`config.mk`:
```
export PLATFORM = asap7
export DESIGN_NAME = sevenseg_scan_driver
export DESIGN_NICKNAME = d
export VERILOG_FILES = /design/src/rtl/sevenseg_scan_driver.sv
export SDC_FILE = /design/constraint.sdc
export NUM_CORES = 1
export LEC_CHECK = 0
export ABC_AREA = 1
export BUFFER_PORTS_ARGS = -buffer_cell BUFx2_ASAP7_75t_R
export CAP_MARGIN = 20
export CORE_MARGIN = 1
export CORE_UTILIZATION = 55
export CORNER = TC
export CTS_BUF_LIST = BUFx4_ASAP7_75t_R BUFx8_ASAP7_75t_R
export CTS_CLUSTER_SIZE = 24
export DETAILED_ROUTE_END_ITERATION = 10
export GPL_TIMING_DRIVEN = 0
export PLACE_DENSITY = 0.88
export SYNTH_ARGS = -nofsm -noshare
export SYNTH_HDL_FRONTEND = slang
export SYNTH_SLANG_ARGS = --single-unit
```
`constraint.sdc`:
```
# times in ps, capacitances in fF
create_clock -name clk_i -period 263 [get_ports clk_i]
set_input_delay 13.15 -clock clk_i [delete_from_list [all_inputs] [get_ports clk_i]]
set_output_delay 13.15 -clock clk_i [all_outputs]
set_load 0.5 [all_outputs]
```
`src/rtl/sevenseg_scan_driver.sv`:
```
// Multiplexed scan driver for a common-anode seven-segment display.
// Double-buffers the BCD digits so each frame is shown from one consistent snapshot.
module sevenseg_scan_driver #(
    parameter int unsigned CLK_FREQ_HZ = 100_000_000,
    parameter int unsigned SCAN_HZ     = 1000,
    parameter int unsigned NUM_DIGITS  = 4
) (
    input  logic                    clk_i,
    input  logic                    rst_i,
    input  logic [4*NUM_DIGITS-1:0] digits_i,
    input  logic [NUM_DIGITS-1:0]   dp_mask_i,
    input  logic                    lz_blank_i,
    input  logic                    enable_i,
    input  logic                    update_i,
    output logic                    update_ack_o,
    output logic                    frame_o,
    output logic [3:0]              decimal_o,
    output logic                    is_dp_on_o,
    output logic [NUM_DIGITS-1:0]   anode_o
);

    localparam int unsigned TICK_CYCLES = CLK_FREQ_HZ / SCAN_HZ;
    localparam int unsigned CW = (TICK_CYCLES > 1) ? $clog2(TICK_CYCLES) : 1;
    localparam int unsigned IW = (NUM_DIGITS > 1) ? $clog2(NUM_DIGITS) : 1;
    localparam logic [CW-1:0] CNT_LAST = CW'(TICK_CYCLES - 1);
    localparam logic [IW-1:0] IDX_LAST = IW'(NUM_DIGITS - 1);

    logic [CW-1:0]           cnt_q, cnt_d;
    logic [IW-1:0]           idx_q, idx_d;
    logic                    pending_q, pending_d;
    logic [4*NUM_DIGITS-1:0] stage_dig_q, stage_dig_d;
    logic [NUM_DIGITS-1:0]   stage_dp_q, stage_dp_d;
    logic [4*NUM_DIGITS-1:0] shadow_dig_q, shadow_dig_d;
    logic [NUM_DIGITS-1:0]   shadow_dp_q, shadow_dp_d;
    logic [NUM_DIGITS-1:0]   anode_q, anode_d;
    logic [3:0]              decimal_q, decimal_d;
    logic                    dp_on_q, dp_on_d;
    logic                    ack_q, ack_d;
    logic                    frame_q, frame_d;

    logic                    tick, wrap;
    logic [NUM_DIGITS-1:0]   blank;
    logic                    zero_run;
    logic [3:0]              sel_dig;
    logic                    sel_dp;
    logic                    sel_blank;

    always_comb begin
        tick = (cnt_q == CNT_LAST);
        wrap = tick && (idx_q == IDX_LAST);

        cnt_d = tick ? '0 : cnt_q + CW'(1);
        idx_d = idx_q;
        if (tick) begin
            idx_d = wrap ? '0 : idx_q + IW'(1);
        end

        // Commit reads the pre-edge staging, so an update landing on the wrap waits a frame.
        stage_dig_d  = update_i ? digits_i  : stage_dig_q;
        stage_dp_d   = update_i ? dp_mask_i : stage_dp_q;
        shadow_dig_d = shadow_dig_q;
        shadow_dp_d  = shadow_dp_q;
        pending_d    = pending_q || update_i;
        if (wrap && pending_q) begin
            shadow_dig_d = stage_dig_q;
            shadow_dp_d  = stage_dp_q;
            pending_d    = update_i;
        end
        ack_d   = wrap && pending_q;
        frame_d = wrap;

        // Walk from the most significant digit down while the run of blank zeros holds.
        zero_run = lz_blank_i;
        blank    = '0;
        for (int unsigned j = 0; j < NUM_DIGITS; j++) begin
            zero_run = zero_run && (shadow_dig_q[4*(NUM_DIGITS-1-j) +: 4] == 4'd0)
                                && !shadow_dp_q[NUM_DIGITS-1-j];
            blank[NUM_DIGITS-1-j] = zero_run && ((NUM_DIGITS - 1 - j) != 0);
        end

        sel_dig   = 4'hF;
        sel_dp    = 1'b0;
        sel_blank = 1'b0;
        for (int unsigned k = 0; k < NUM_DIGITS; k++) begin
            if (idx_q == IW'(k)) begin
                sel_dig   = shadow_dig_q[4*k +: 4];
                sel_dp    = shadow_dp_q[k];
                sel_blank = blank[k];
            end
        end

        anode_d   = '1;
        decimal_d = 4'hF;
        dp_on_d   = 1'b0;
        if (enable_i) begin
            for (int unsigned k = 0; k < NUM_DIGITS; k++) begin
                anode_d[k] = (idx_q != IW'(k));
            end
            decimal_d = sel_blank ? 4'hF : sel_dig;
            dp_on_d   = sel_dp;
        end
    end

    always_ff @(posedge clk_i) begin
        if (rst_i) begin
            cnt_q        <= '0;
            idx_q        <= '0;
            pending_q    <= 1'b0;
            stage_dig_q  <= '1;
            stage_dp_q   <= '0;
            shadow_dig_q <= '1;
            shadow_dp_q  <= '0;
            anode_q      <= '1;
            decimal_q    <= 4'hF;
            dp_on_q      <= 1'b0;
            ack_q        <= 1'b0;
            frame_q      <= 1'b0;
        end else begin
            cnt_q        <= cnt_d;
            idx_q        <= idx_d;
            pending_q    <= pending_d;
            stage_dig_q  <= stage_dig_d;
            stage_dp_q   <= stage_dp_d;
            shadow_dig_q <= shadow_dig_d;
            shadow_dp_q  <= shadow_dp_d;
            anode_q      <= anode_d;
            decimal_q    <= decimal_d;
            dp_on_q      <= dp_on_d;
            ack_q        <= ack_d;
            frame_q      <= frame_d;
        end
    end

    assign anode_o      = anode_q;
    assign decimal_o    = decimal_q;
    assign is_dp_on_o   = dp_on_q;
    assign update_ack_o = ack_q;
    assign frame_o      = frame_q;

endmodule

```
== Word-level counts from Yosys, hierarchy flattened ==
Cells that the tools add are included.
Cells by class
  reductions and logical operators: 20
  add/sub/neg operators: 2
  bitwise logic cells: 1
  eq/ne operators: 7
  mux-type cells: 13
Operators with widths (count)
  adder 17 x 1 -> 17 bit, second input constant: 1
  == test 17 bit, second input constant: 1
  2-to-1 mux 4 bit: 4
  zero test 4 bit: 3
  logical AND 1 bit: 8
  2-to-1 mux 1 bit: 8
  == test 2 bit, second input constant: 2
  != test 2 bit, second input constant: 2
  OR reduction 2 bit: 2
  zero test 1 bit: 3
  OR reduction 3 bit: 1
  adder 2 x 1 -> 2 bit, second input constant: 1
  == test 2 x 1 -> 1 bit, second input constant: 1
  zero test 2 bit: 1
  2-to-1 mux 2 bit: 1
  != test 2 x 1 -> 1 bit, second input constant: 1
  nonzero test 2 bit: 1
  logical OR 1 bit: 1
  inverter 1 bit: 1
Storage, ports and cells
  register bits after elaboration: 71
  word-level logic and storage cells: 55
  bits of input ports: 25
  output and inout port bits: 11

== Depth between registers and ports, before layout ==
Gate-level depths: netlist of run 1.
  word-level depth: 11
  gate-level depth with buffers: 10
  depth with buffers taken out: 9

== Worst setup path after synthesis of run 1 ==
Ideal clock, no wire load.
  path kind: register to register
  from: reg cnt_q[16]
  to: reg shadow_dig_q[6]
  clock period less this slack: 262.5 ps
  arrival: 242.2 ps
  data required time: 242.6 ps
  slack: 0.5 ps
  buffers on the path: 1
  cell stages (with the launch flop): 10
  library setup time: 20.4 ps
  cells stage by stage: DFFHQNx1 NOR2x2 INVx1 NOR2x1 NAND2x2 NOR3x2 NAND3x2 BUFx12f AOI21x1 NAND2x2
On the way
  longest elaborated chain between the ends: 3
RTL lines
  start: declaration: line 28  | logic [CW-1:0] cnt_q, cnt_d;
  start signal: assignment: line 119  | cnt_q <= cnt_d;
  == test 17 bit: line 49  | tick = (cnt_q == CNT_LAST);
  logical AND 1 bit: line 50  | wrap = tick && (idx_q == IDX_LAST);
  logical AND 1 bit: line 64  | if (wrap && pending_q) begin
  end signal: assignment: line 124  | shadow_dig_q <= shadow_dig_d;
  end: declaration: line 33  | logic [4*NUM_DIGITS-1:0] shadow_dig_q, shadow_dig_d;
Every way passes these cells.
A chain may end at the register's enable or synchronous reset.

== Worst setup path after layout of run 1 ==
  from: reg cnt_q[6]
  to: reg shadow_dig_q[5]
Same word-level chain as after synthesis.

==> results.yml, run 1 <==
run_status:
  outcome: "complete, no violations"
critical_path:
  cp.depth: 9
  crit_top_cell: "NAND2x2"
  worstPathArrival_ps: 312
  cp.required_ps: 313
  slowest_stage: "DFFHQNx1"
  path_buf_inv: 2
  rr_worst_depth: 9
  cp_cell_sequence: "BUFx6f -> NAND2x2 -> NOR2x2 -> NAND2x2 -> NOR3x2 -> NAND3x2 -> BUFx12f -> AOI21x1 -> NAND2x2"
  timing.rr.start: "cnt_q[6]"
  startpoint: "cnt_q[6]"
  crit_path_max_fanout: 10
  rrSetupSlack_ps: 1
  startpoint_type: "flip-flop"
  slowest_delay_ps: 66
  crit_type: "reg -> reg"
  r2r_end: "shadow_dig_q[5]"
  crit_path_end_kind: "flip-flop"
  crit_family: "simple AND/OR/NAND/NOR gates"
pwr:
  max-vdd-ir-drop_mv: 3.518
  total_power_w: 0.0006106
  pwr_density_cell_mw_per_mm2: 8940
  leakagePower_nw: 63.80
sta:
  period_needed_ps: 261.8
  slew_violations: 0
  worst_slew_pin_slew_ps: 88.76
  holdWs_ps: 5.128
  setup_viol: 0
  fin_crit_sh_pct: 99.55
  finalHoldViolCount: 0
  maxSlewHeadroom_pct: 72.26
  fmax_mhz: 3819
  timing.clock.skew_ps: 3.848
  rsz0062_at_grt: "true"
logic_synthesis:
  synth_comb_area_leader: "simple AND/OR/NAND/NOR gates"
  yosys.area_share.adder_pct: 0
  yosysMostFrequentCell: "DFFHQNx1"
  yosysWarnings: 1
  synth.avg_cell_area_um2: 0.1362
  synthArstFlopShare_pct: 0
  post_synth_xor_area_fraction_pct: 0.2930
  synth_flop_cell: "DFFHQNx1"
  synth_area_um2: 54.73
  synth_compound_area_share_pct: 18.57
  ys_seq_area_share_pct: 37.83
  synth_top_area_cell: "DFFHQNx1"
  yosys.area_share.simple_pct: 32.34
  synth_common_cells: "DFFHQNx1, INVx1, AOI21x1, NAND2x1, NAND3x1"
  syn-num-nets: 427
  synth_seq_cells: 71
  synthCells: 402
  synth_top_area_share_pct: 37.83
  synth.top_cells.by_area: "DFFHQNx1, NAND3x1, AOI21x1"
  synth_cell_types: 34
cells_and_area:
  layout-drive-gt1-share_pct: 39.51
  multiInputGateArea_um2: 28.66
  fillCellCount: 383
  syn_to_final_growth_pct: 24.77
  instances_no_fill: 606
  seq_area_um2: 20.73
  antennaDiodeCount: 0
  final_area_um2: 68.29
  fin_util_pct: 70.71
  nets: 554
clocking:
  htree_levels: 3
  cts_root_buf: "BUFx4"
  clkTransAtPathRegs_ps: 24
  cts_tree: "built"
  insertion_delay_ps: 63
  cts_sinks: 71
  clockBufferDepth: 2
  cts-buffers-inserted: 9
detailed_routing:
  dr_wl_m4_um: 75
  routedWlPerCell_um: 1.677
  wl_m2_um: 370
  wirelength_um: 1016
  via_per_inst: 6.224
  route.m3.wl_um: 540
  vias: 3772
  ant_nets: 0
  dr.pass1.iters: 3
  drc_errors: 0
  drt_iter0_markers: 66
hold_path:
  worstHoldPathType: "in -> reg"
  min-delay-start: "update_i"
  holdPathStages: 3
  min_to: "stage_dp_q[2]"
global_route:
  grt_pass1_vias: 3632
  grt_usage_pct: 8.531
  grt_max_degree: 13
  grt_pass1_wl_um: 1626
  overflow: 0
placement:
  place_congestion: 0.5586
  placed_cells_incl_taps: 507
  hpwl_um: 646.3
  portBuffers: 33
  placedInstanceArea_um2: 59.24
floorplan:
  num_rows: 36
  core_area_um2: 96.58
  die_h_um: 11.98
  die_w_um: 11.98
  start_util_pct: 56.67
  dieArea_um2: 143.4
  io_pins: 36
flow_run:
  maxCapViolCount: 0
==> through the flow <==
stage          setup TNS, ps  setup WS [ps]
3_3_place_gp          -169.1         -16.64
3_5_place_dp          -217.7         -17.52
4_1_cts              -0.2383        -0.2383
2_1_floorplan              0         0.4659
6_report                   0          1.180
5_1_grt               -73.88         -7.884
==> area by class of cell <==
class,count,area share (%)
Clock inverter,5,0.5551
Sequential cell,71,30.36
Inverter,73,4.804
Multi-Input combinational cell,238,41.97
Clock buffer,11,1.857
Tap cell,72,3.074
Buffer,20,4.099
Timing Repair Buffer,116,13.28
==> logic make-up (layout without fill, tap and decap cells) <==
logic type	after synthesis	after routing
AO/OA/AOI/OAI	89	89
XOR/XNOR	1	1
buffers and inverters	93	225
flip-flops	71	71
AND/OR/NAND/NOR	148	148
==> worst register-to-register path, delay by kind of cell (launching register included) <==
family,cells,stage delay (ps)
AOI/OAI and AO/OA,1,15
buffers and inverters,2,53
DFF,1,66
and+or+nand+nor,6,115
==> metal layers <==
metal / track usage (%) / vias up / share of wire [%]
M1: - / 1532 / -
M2: 18.05 / 2030 / 36
M3: 18.11 / 177 / 53
M4: 2.239 / 33 / 7.4
M5: 2.906 / 0 / 3.0
M6: 0 / 0 / 0
M7: 0 / - / 0
==> what timing repair did <==
action | CTS | global route
pin swaps | 1 | 8
hold buffers | 57 | 0
setup buffers | 8 | 17
gates resized for setup | 4 | 12
endpoints found under the setup margin | 31 | 24
hold endpoints to repair | 39 | 0
cloned | 0 | 1
==> where the power goes <==
| group | internal (W) | switching [W] |
|---|---|---|
| registers | 0.000324 | 0.00000524 |
| logic | 0.0000315 | 0.0000374 |
| clock network | 0.0000943 | 0.000118 |
| total | 0.000450 | 0.000160 |
==> state kept, by name (all words and copies together), names as in the netlist <==
name and count:
cnt_q 17, shadow_dig_q 16, stage_dig_q 16, anode_o 4, decimal_o 4, shadow_dp_q 4
stage_dp_q 4, idx_q 2, frame_o 1, is_dp_on_o 1, pending_q 1, update_ack_o 1
==> cells in the final DEF (no fill, tap or decap) <==
cell type and instances:
BUFx2 97, DFFHQNx1 69, INVx1 67, NAND2x1 36, AOI21x1 36, OAI21x1 26, NAND3x1 26, BUFx3 22
NOR2x1 21, AND3x1 16, OA21x2 15, NAND2x2 12, NOR2x2 10, BUFx4 10, BUFx6f 9, NAND3x2 8
INVx2 7, OR3x1 7, AO21x1 5, BUFx12f 4, NOR3x1 4, BUFx8 3, AO221x1 3, AND2x2 3
AO22x1 2, INVx3 2, INVx4 2, DFFHQNx2 2, AO32x1 1, OR4x1 1, AND5x1 1, AND4x1 1
OR4x2 1, NOR3x2 1, XOR2x2 1, BUFx4f 1, BUFx5 1, AOI22x1 1
==> worst max-delay path by stage <==
stage | end | slack, ps
5_1_grt | shadow_dig_q[5] | -8
2_1_floorplan | shadow_dig_q[6] | 0.5
6_report | shadow_dig_q[5] | 1
3_5_place_dp | shadow_dig_q[5] | -18
3_3_place_gp | shadow_dig_q[8] | -17
4_1_cts | shadow_dig_q[5] | -0.2
Note: power is estimated with default switching activity, not from simulation.
==> run 2: changes to the inputs <==
--- a/config.mk
+++ b/config.mk
@@ -5,7 +5,6 @@
 export SDC_FILE = /design/constraint.sdc
 export NUM_CORES = 1
 export LEC_CHECK = 0
-export ABC_AREA = 1
 export BUFFER_PORTS_ARGS = -buffer_cell BUFx2_ASAP7_75t_R
 export CAP_MARGIN = 20
 export CORE_MARGIN = 1
@@ -15,7 +14,7 @@
 export CTS_CLUSTER_SIZE = 24
 export DETAILED_ROUTE_END_ITERATION = 10
 export GPL_TIMING_DRIVEN = 0
-export PLACE_DENSITY = 0.88
+export PLACE_DENSITY = 0.89
 export SYNTH_ARGS = -nofsm -noshare
 export SYNTH_HDL_FRONTEND = slang
 export SYNTH_SLANG_ARGS = --single-unit
==> results.yml, run 2 <==
run_status:
  outcome: "finished with violations"
  violations: "setup timing"
floorplan:
  io_pins: 36
  die_h_um: 11.26
  dieArea_um2: 126.8
  start_util_pct: 57.65
  die_w_um: 11.26
  num_rows: 33
  core_area_um2: 81.79
detailed_routing:
  ant_nets: 0
  dr.pass1.iters: 3
  wirelength_um: 828
  routedWlPerCell_um: 1.565
  vias: 3590
  drc_errors: 0
  via_per_inst: 6.786
  drt_iter0_markers: 49
critical_path:
  slowest_delay_ps: 56
  worstPathArrival_ps: 318
  startpoint_type: "flip-flop"
  slowest_stage: "DFFHQNx1"
  cp_cell_sequence: "OR5x1 -> BUFx6f -> OR5x1 -> BUFx6f -> XOR2x2 -> AND2x2"
  rrSetupSlack_ps: -3
  crit_type: "reg -> reg"
  crit_family: "simple AND/OR/NAND/NOR gates"
  crit_path_end_kind: "flip-flop"
  cp.required_ps: 314
  path_buf_inv: 2
  crit_path_max_fanout: 9
clocking:
  cts-buffers-inserted: 9
  insertion_delay_ps: 63
  cts_sinks: 71
  htree_levels: 3
  cts_tree: "built"
  clockBufferDepth: 2
  cts_root_buf: "BUFx4"
  clkTransAtPathRegs_ps: 22
logic_synthesis:
  synth_top_area_share_pct: 43.91
  synth_top_area_cell: "DFFHQNx1"
  yosysMostFrequentCell: "DFFHQNx1"
  synthCells: 374
  synth.avg_cell_area_um2: 0.1261
  ys_seq_area_share_pct: 43.91
  synth_flop_cell: "DFFHQNx1"
  synth_common_cells: "DFFHQNx1, AO21x1, INVx1, NAND2x1, OR4x1"
  synth_cell_types: 25
  synth_area_um2: 47.15
  synth.top_cells.by_area: "DFFHQNx1, AO21x1, NAND2x1"
  yosysWarnings: 1
  synthArstFlopShare_pct: 0
  syn-num-nets: 399
  synth_seq_cells: 71
global_route:
  overflow: 0
  grt_pass1_wl_um: 1379
  grt_max_degree: 12
  grt_usage_pct: 8.322
  grt_pass1_vias: 3317
pwr:
  leakagePower_nw: 52.60
  pwr_density_cell_mw_per_mm2: 10320
  max-vdd-ir-drop_mv: 2.756
  total_power_w: 0.0005810
cells_and_area:
  nets: 484
  antennaDiodeCount: 0
  final_cell_mix: "BUFx2, DFFHQNx1, AO21x1, INVx1, NAND2x1"
  reg_top3: "cnt_q: 17 flops, shadow_dig_q: 16 flops, stage_dig_q: 16 flops"
  largest_reg_flops: 17
  fin_util_pct: 68.82
  final_common_cell: "BUFx2"
  fillCellCount: 418
  instances_no_fill: 529
  layout-drive-gt1-share_pct: 36.50
  max_flop_register: "cnt_q"
  syn_to_final_growth_pct: 19.39
flow_run:
  maxCapViolCount: 0
placement:
  hpwl_um: 595.6
  portBuffers: 35
  place_ws_ps: -16.87
  place_congestion: 0.5675
  placed_cells_incl_taps: 475
sta:
  maxSlewHeadroom_pct: 82.41
  setup_slack_ps: -3.296
  fmax_mhz: 3755
  finalHoldViolCount: 0
  fin_crit_sh_pct: 101.3
  timing.clock.skew_ps: 3.965
  setup_viol: 1
  rsz0062_at_grt: "true"
  setup_tns_ps: -3.296
  period_needed_ps: 266.3
  worst_slew_pin_slew_ps: 56.30
  slew_violations: 0
hold_path:
  worstHoldPathType: "in -> reg"
run 2: layer usage:
metal / vias to the layer above / track usage (%) / routed length [um]
M7: - / 0 / 0
M5: 0 / 2.983 / 28
M4: 34 / 2.711 / 84
M2: 1871 / 17.20 / 292
M1: 1445 / - / -
M3: 240 / 17.52 / 422
M6: 0 / 0 / 0
run 2: cell families (layout without fill, tap and decap cells):
kind of cell    count (synthesis)  in the layout  share of synthesized area (%)
flops                          71             71                          43.91
simple gates                  130            130                          26.04
xor+xnor                        3              3                          1.020
buf+inv                        78            167                          9.462
compound gates                 92             92                          19.57
run 2: per-stage QoR:
stage                     hold slack (ps)  instance area (um^2)
after floorplan                     29.65                 47.15
after detailed placement            49.01                 51.63
final                               4.175                 56.29
after CTS                           4.167                 55.55
after global routing                3.911                 56.29
after global placement              48.77                 51.63
run 2: layout make-up:
type / count / area [um^2] / area share [%]
tap: 66 / 1.925 / 3.419
sequential: 71 / 20.75 / 36.86
clock buffer: 12 / 1.371 / 2.435
timing repair buffer: 74 / 5.570 / 9.894
multi-input combinational: 225 / 21.99 / 39.06
inverter: 51 / 2.231 / 3.963
clock inverter: 3 / 0.2187 / 0.3885
buffer: 27 / 2.245 / 3.989
run 2: final timing paths:
path | from | to | cells after the start
max | cnt_q[0] | cnt_q[9] | 6
max reg2reg | cnt_q[0] | cnt_q[9] | 6
min | enable_i | anode_o[0] | 4
min reg2reg | pending_q | update_ack_o | 1
run 2: report_power, final:
group	leakage, nW	internal [W]	switching (W)
Clock	1.90	0.0000976	0.000109
Sequential	15.6	0.000324	0.00000480
Combinational	35.1	0.0000258	0.0000194
run 2: tightest hold or removal path: cells and delay by family:
family,cells,cell delay [ps]
buffers and inverters,3,38
AND/OR/NAND/NOR,1,29
run 2: timing repair:
item,in CTS,in global routing
setup buffers,4,8
gates cloned,0,0
hold buffers,27,0
setup endpoints to repair,28,21
hold endpoints to repair,23,0
resized for setup,1,3
pin swaps,1,0
==> run 3: changes to the inputs <==
--- a/config.mk
+++ b/config.mk
@@ -14,7 +14,7 @@
 export CTS_CLUSTER_SIZE = 24
 export DETAILED_ROUTE_END_ITERATION = 10
 export GPL_TIMING_DRIVEN = 0
-export PLACE_DENSITY = 0.89
+export PLACE_DENSITY = 0.86
 export SYNTH_ARGS = -nofsm -noshare
 export SYNTH_HDL_FRONTEND = slang
 export SYNTH_SLANG_ARGS = --single-unit
==> constraint.sdc (replaced) <==
# times in ps, capacitances in fF
create_clock -name clk_i -period 270 [get_ports clk_i]
set_input_delay 13.5 -clock clk_i [delete_from_list [all_inputs] [get_ports clk_i]]
set_output_delay 13.5 -clock clk_i [all_outputs]
set_load 0.5 [all_outputs]
==> results.yml, run 3 (synthesized netlist as in run 2, its figures left out) <==
critical_path:
  rr_worst_depth: 5
  worstPathArrival_ps: 314
  timing.rr.start: "cnt_q[14]"
  crit_path_max_fanout: 10
  startpoint_type: "flip-flop"
  cp.required_ps: 319
  startpoint: "cnt_q[14]"
  r2r_end: "shadow_dp_q[0]"
  crit_path_end_kind: "flip-flop"
  rrSetupSlack_ps: 5
  crit_type: "reg -> reg"
sta:
  fmax_mhz: 3769
  maxSlewHeadroom_pct: 79.96
  holdWs_ps: 4.416
  setup_viol: 0
  fin_crit_sh_pct: 98.27
  timing.clock.skew_ps: 4.374
  finalHoldViolCount: 0
  worst_slew_pin_slew_ps: 64.12
  rsz0062_at_grt: "false"
  period_needed_ps: 265.3
  slew_violations: 0
floorplan:
  die_h_um: 11.26
  start_util_pct: 57.65
  io_pins: 36
  core_area_um2: 81.79
  die_w_um: 11.26
  dieArea_um2: 126.8
  num_rows: 33
cells_and_area:
  nets: 476
  antennaDiodeCount: 0
  fin_util_pct: 67.86
  fillCellCount: 408
  syn_to_final_growth_pct: 17.72
  reg_top3: "cnt_q: 17 flops, shadow_dig_q: 16 flops, stage_dig_q: 16 flops"
  final_area_um2: 55.51
  seq_area_um2: 20.75
  layout-drive-gt1-share_pct: 35.53
  final_common_cell: "BUFx2"
  multiInputGateArea_um2: 21.99
  final_cell_mix: "BUFx2, DFFHQNx1, AO21x1, INVx1, NAND2x1"
  instances_no_fill: 522
  max_flop_register: "cnt_q"
  largest_reg_flops: 17
clocking:
  cts_sinks: 71
  cts-buffers-inserted: 9
  clkTransAtPathRegs_ps: 23
  cts_root_buf: "BUFx4"
  clockBufferDepth: 2
  insertion_delay_ps: 62
  cts_tree: "built"
  htree_levels: 3
pwr:
  pwr_density_cell_mw_per_mm2: 9980
  leakagePower_nw: 50.88
  max-vdd-ir-drop_mv: 3.441
detailed_routing:
  routedWlPerCell_um: 1.544
  drc_errors: 0
  vias: 3424
  drt_iter0_markers: 99
  ant_nets: 0
  dr.pass1.iters: 4
  wl_m2_um: 304
  wirelength_um: 806
  dr_wl_m4_um: 65
  via_per_inst: 6.559
  route.m3.wl_um: 414
hold_path:
  min_to: "anode_o[0]"
  worstHoldPathType: "in -> reg"
  min-delay-start: "enable_i"
  holdPathStages: 4
placement:
  placed_cells_incl_taps: 475
  hpwl_um: 584.5
  placedInstanceArea_um2: 51.63
  place_congestion: 0.5594
  portBuffers: 35
global_route:
  grt_pass1_vias: 3227
  grt_usage_pct: 8.156
  overflow: 0
  grt_pass1_wl_um: 1359
  grt_max_degree: 13
flow_run:
  maxCapViolCount: 0
run_status:
  outcome: "complete, no violations"
==> run 3: changes by cell type in the layout (fill, tap and decap cells not counted), sizes merged <==
cell	change
BUF	-10
INV	+3
==> run 3: worst max-delay path: stages, from the launching register on <==
cell and delay [ps]:
DFFHQNx1 74, NAND2x1 14, OR5x1 65, BUFx2 41, OR4x1 43, AOI21x1 13
==> run 3: worst max-delay path by stage <==
stage                      to  depth (start not counted)
3_3_place_gp         cnt_q[9]                          6
5_1_grt        shadow_dp_q[2]                          5
3_5_place_dp         cnt_q[9]                          6
6_report       shadow_dp_q[0]                          5
4_1_cts              cnt_q[9]                          6
2_1_floorplan        cnt_q[9]                          6
==> run 3: repair_timing <==
item / in CTS / in global routing
endpoints found under the setup margin: 18 / 8
pin swaps: 0 / 1
endpoints found under the hold margin: 23 / 0
setup buffers: 3 / 1
gates resized for setup: 0 / 3
hold buffers: 27 / 0
==> run 3: through the flow <==
step                      setup TNS (ps)   power, W  worst slack [ps]
after floorplan                   -1.128  0.0003582            -1.128
after global placement            -14.67  0.0003672            -7.242
after detailed placement          -28.71  0.0003678            -8.355
after CTS                              0  0.0005546             1.155
after global routing                   0  0.0005669            0.4209
final                                  0  0.0005540             4.660
==> run 3: report_power, final <==
part | internal (W) | switching, W | leakage [nW]
Clock | 0.0000805 | 0.000110 | 1.75
Sequential | 0.000316 | 0.00000477 | 15.6
Combinational | 0.0000243 | 0.0000184 | 33.5
Total | 0.000420 | 0.000133 | 50.9
==> run 3: layout make-up <==
cell class	count	area share (%)
buffer	27	4.019
clock buffer	10	1.970
clock inverter	6	0.7618
inverter	51	4.019
multi-input combinational	225	39.61
sequential	71	37.38
tap	66	3.467
timing repair buffer	66	8.773
==> run 3: layer usage <==
metal  part of all wire, %  vias to the layer above  track usage (%)
M7                       0                        -                0
M6                       0                        0                0
M5                     2.6                        0            2.145
M4                     8.1                       27            3.099
M3                      51                      164            17.33
M2                      38                     1803            16.94
M1                       -                     1430                -
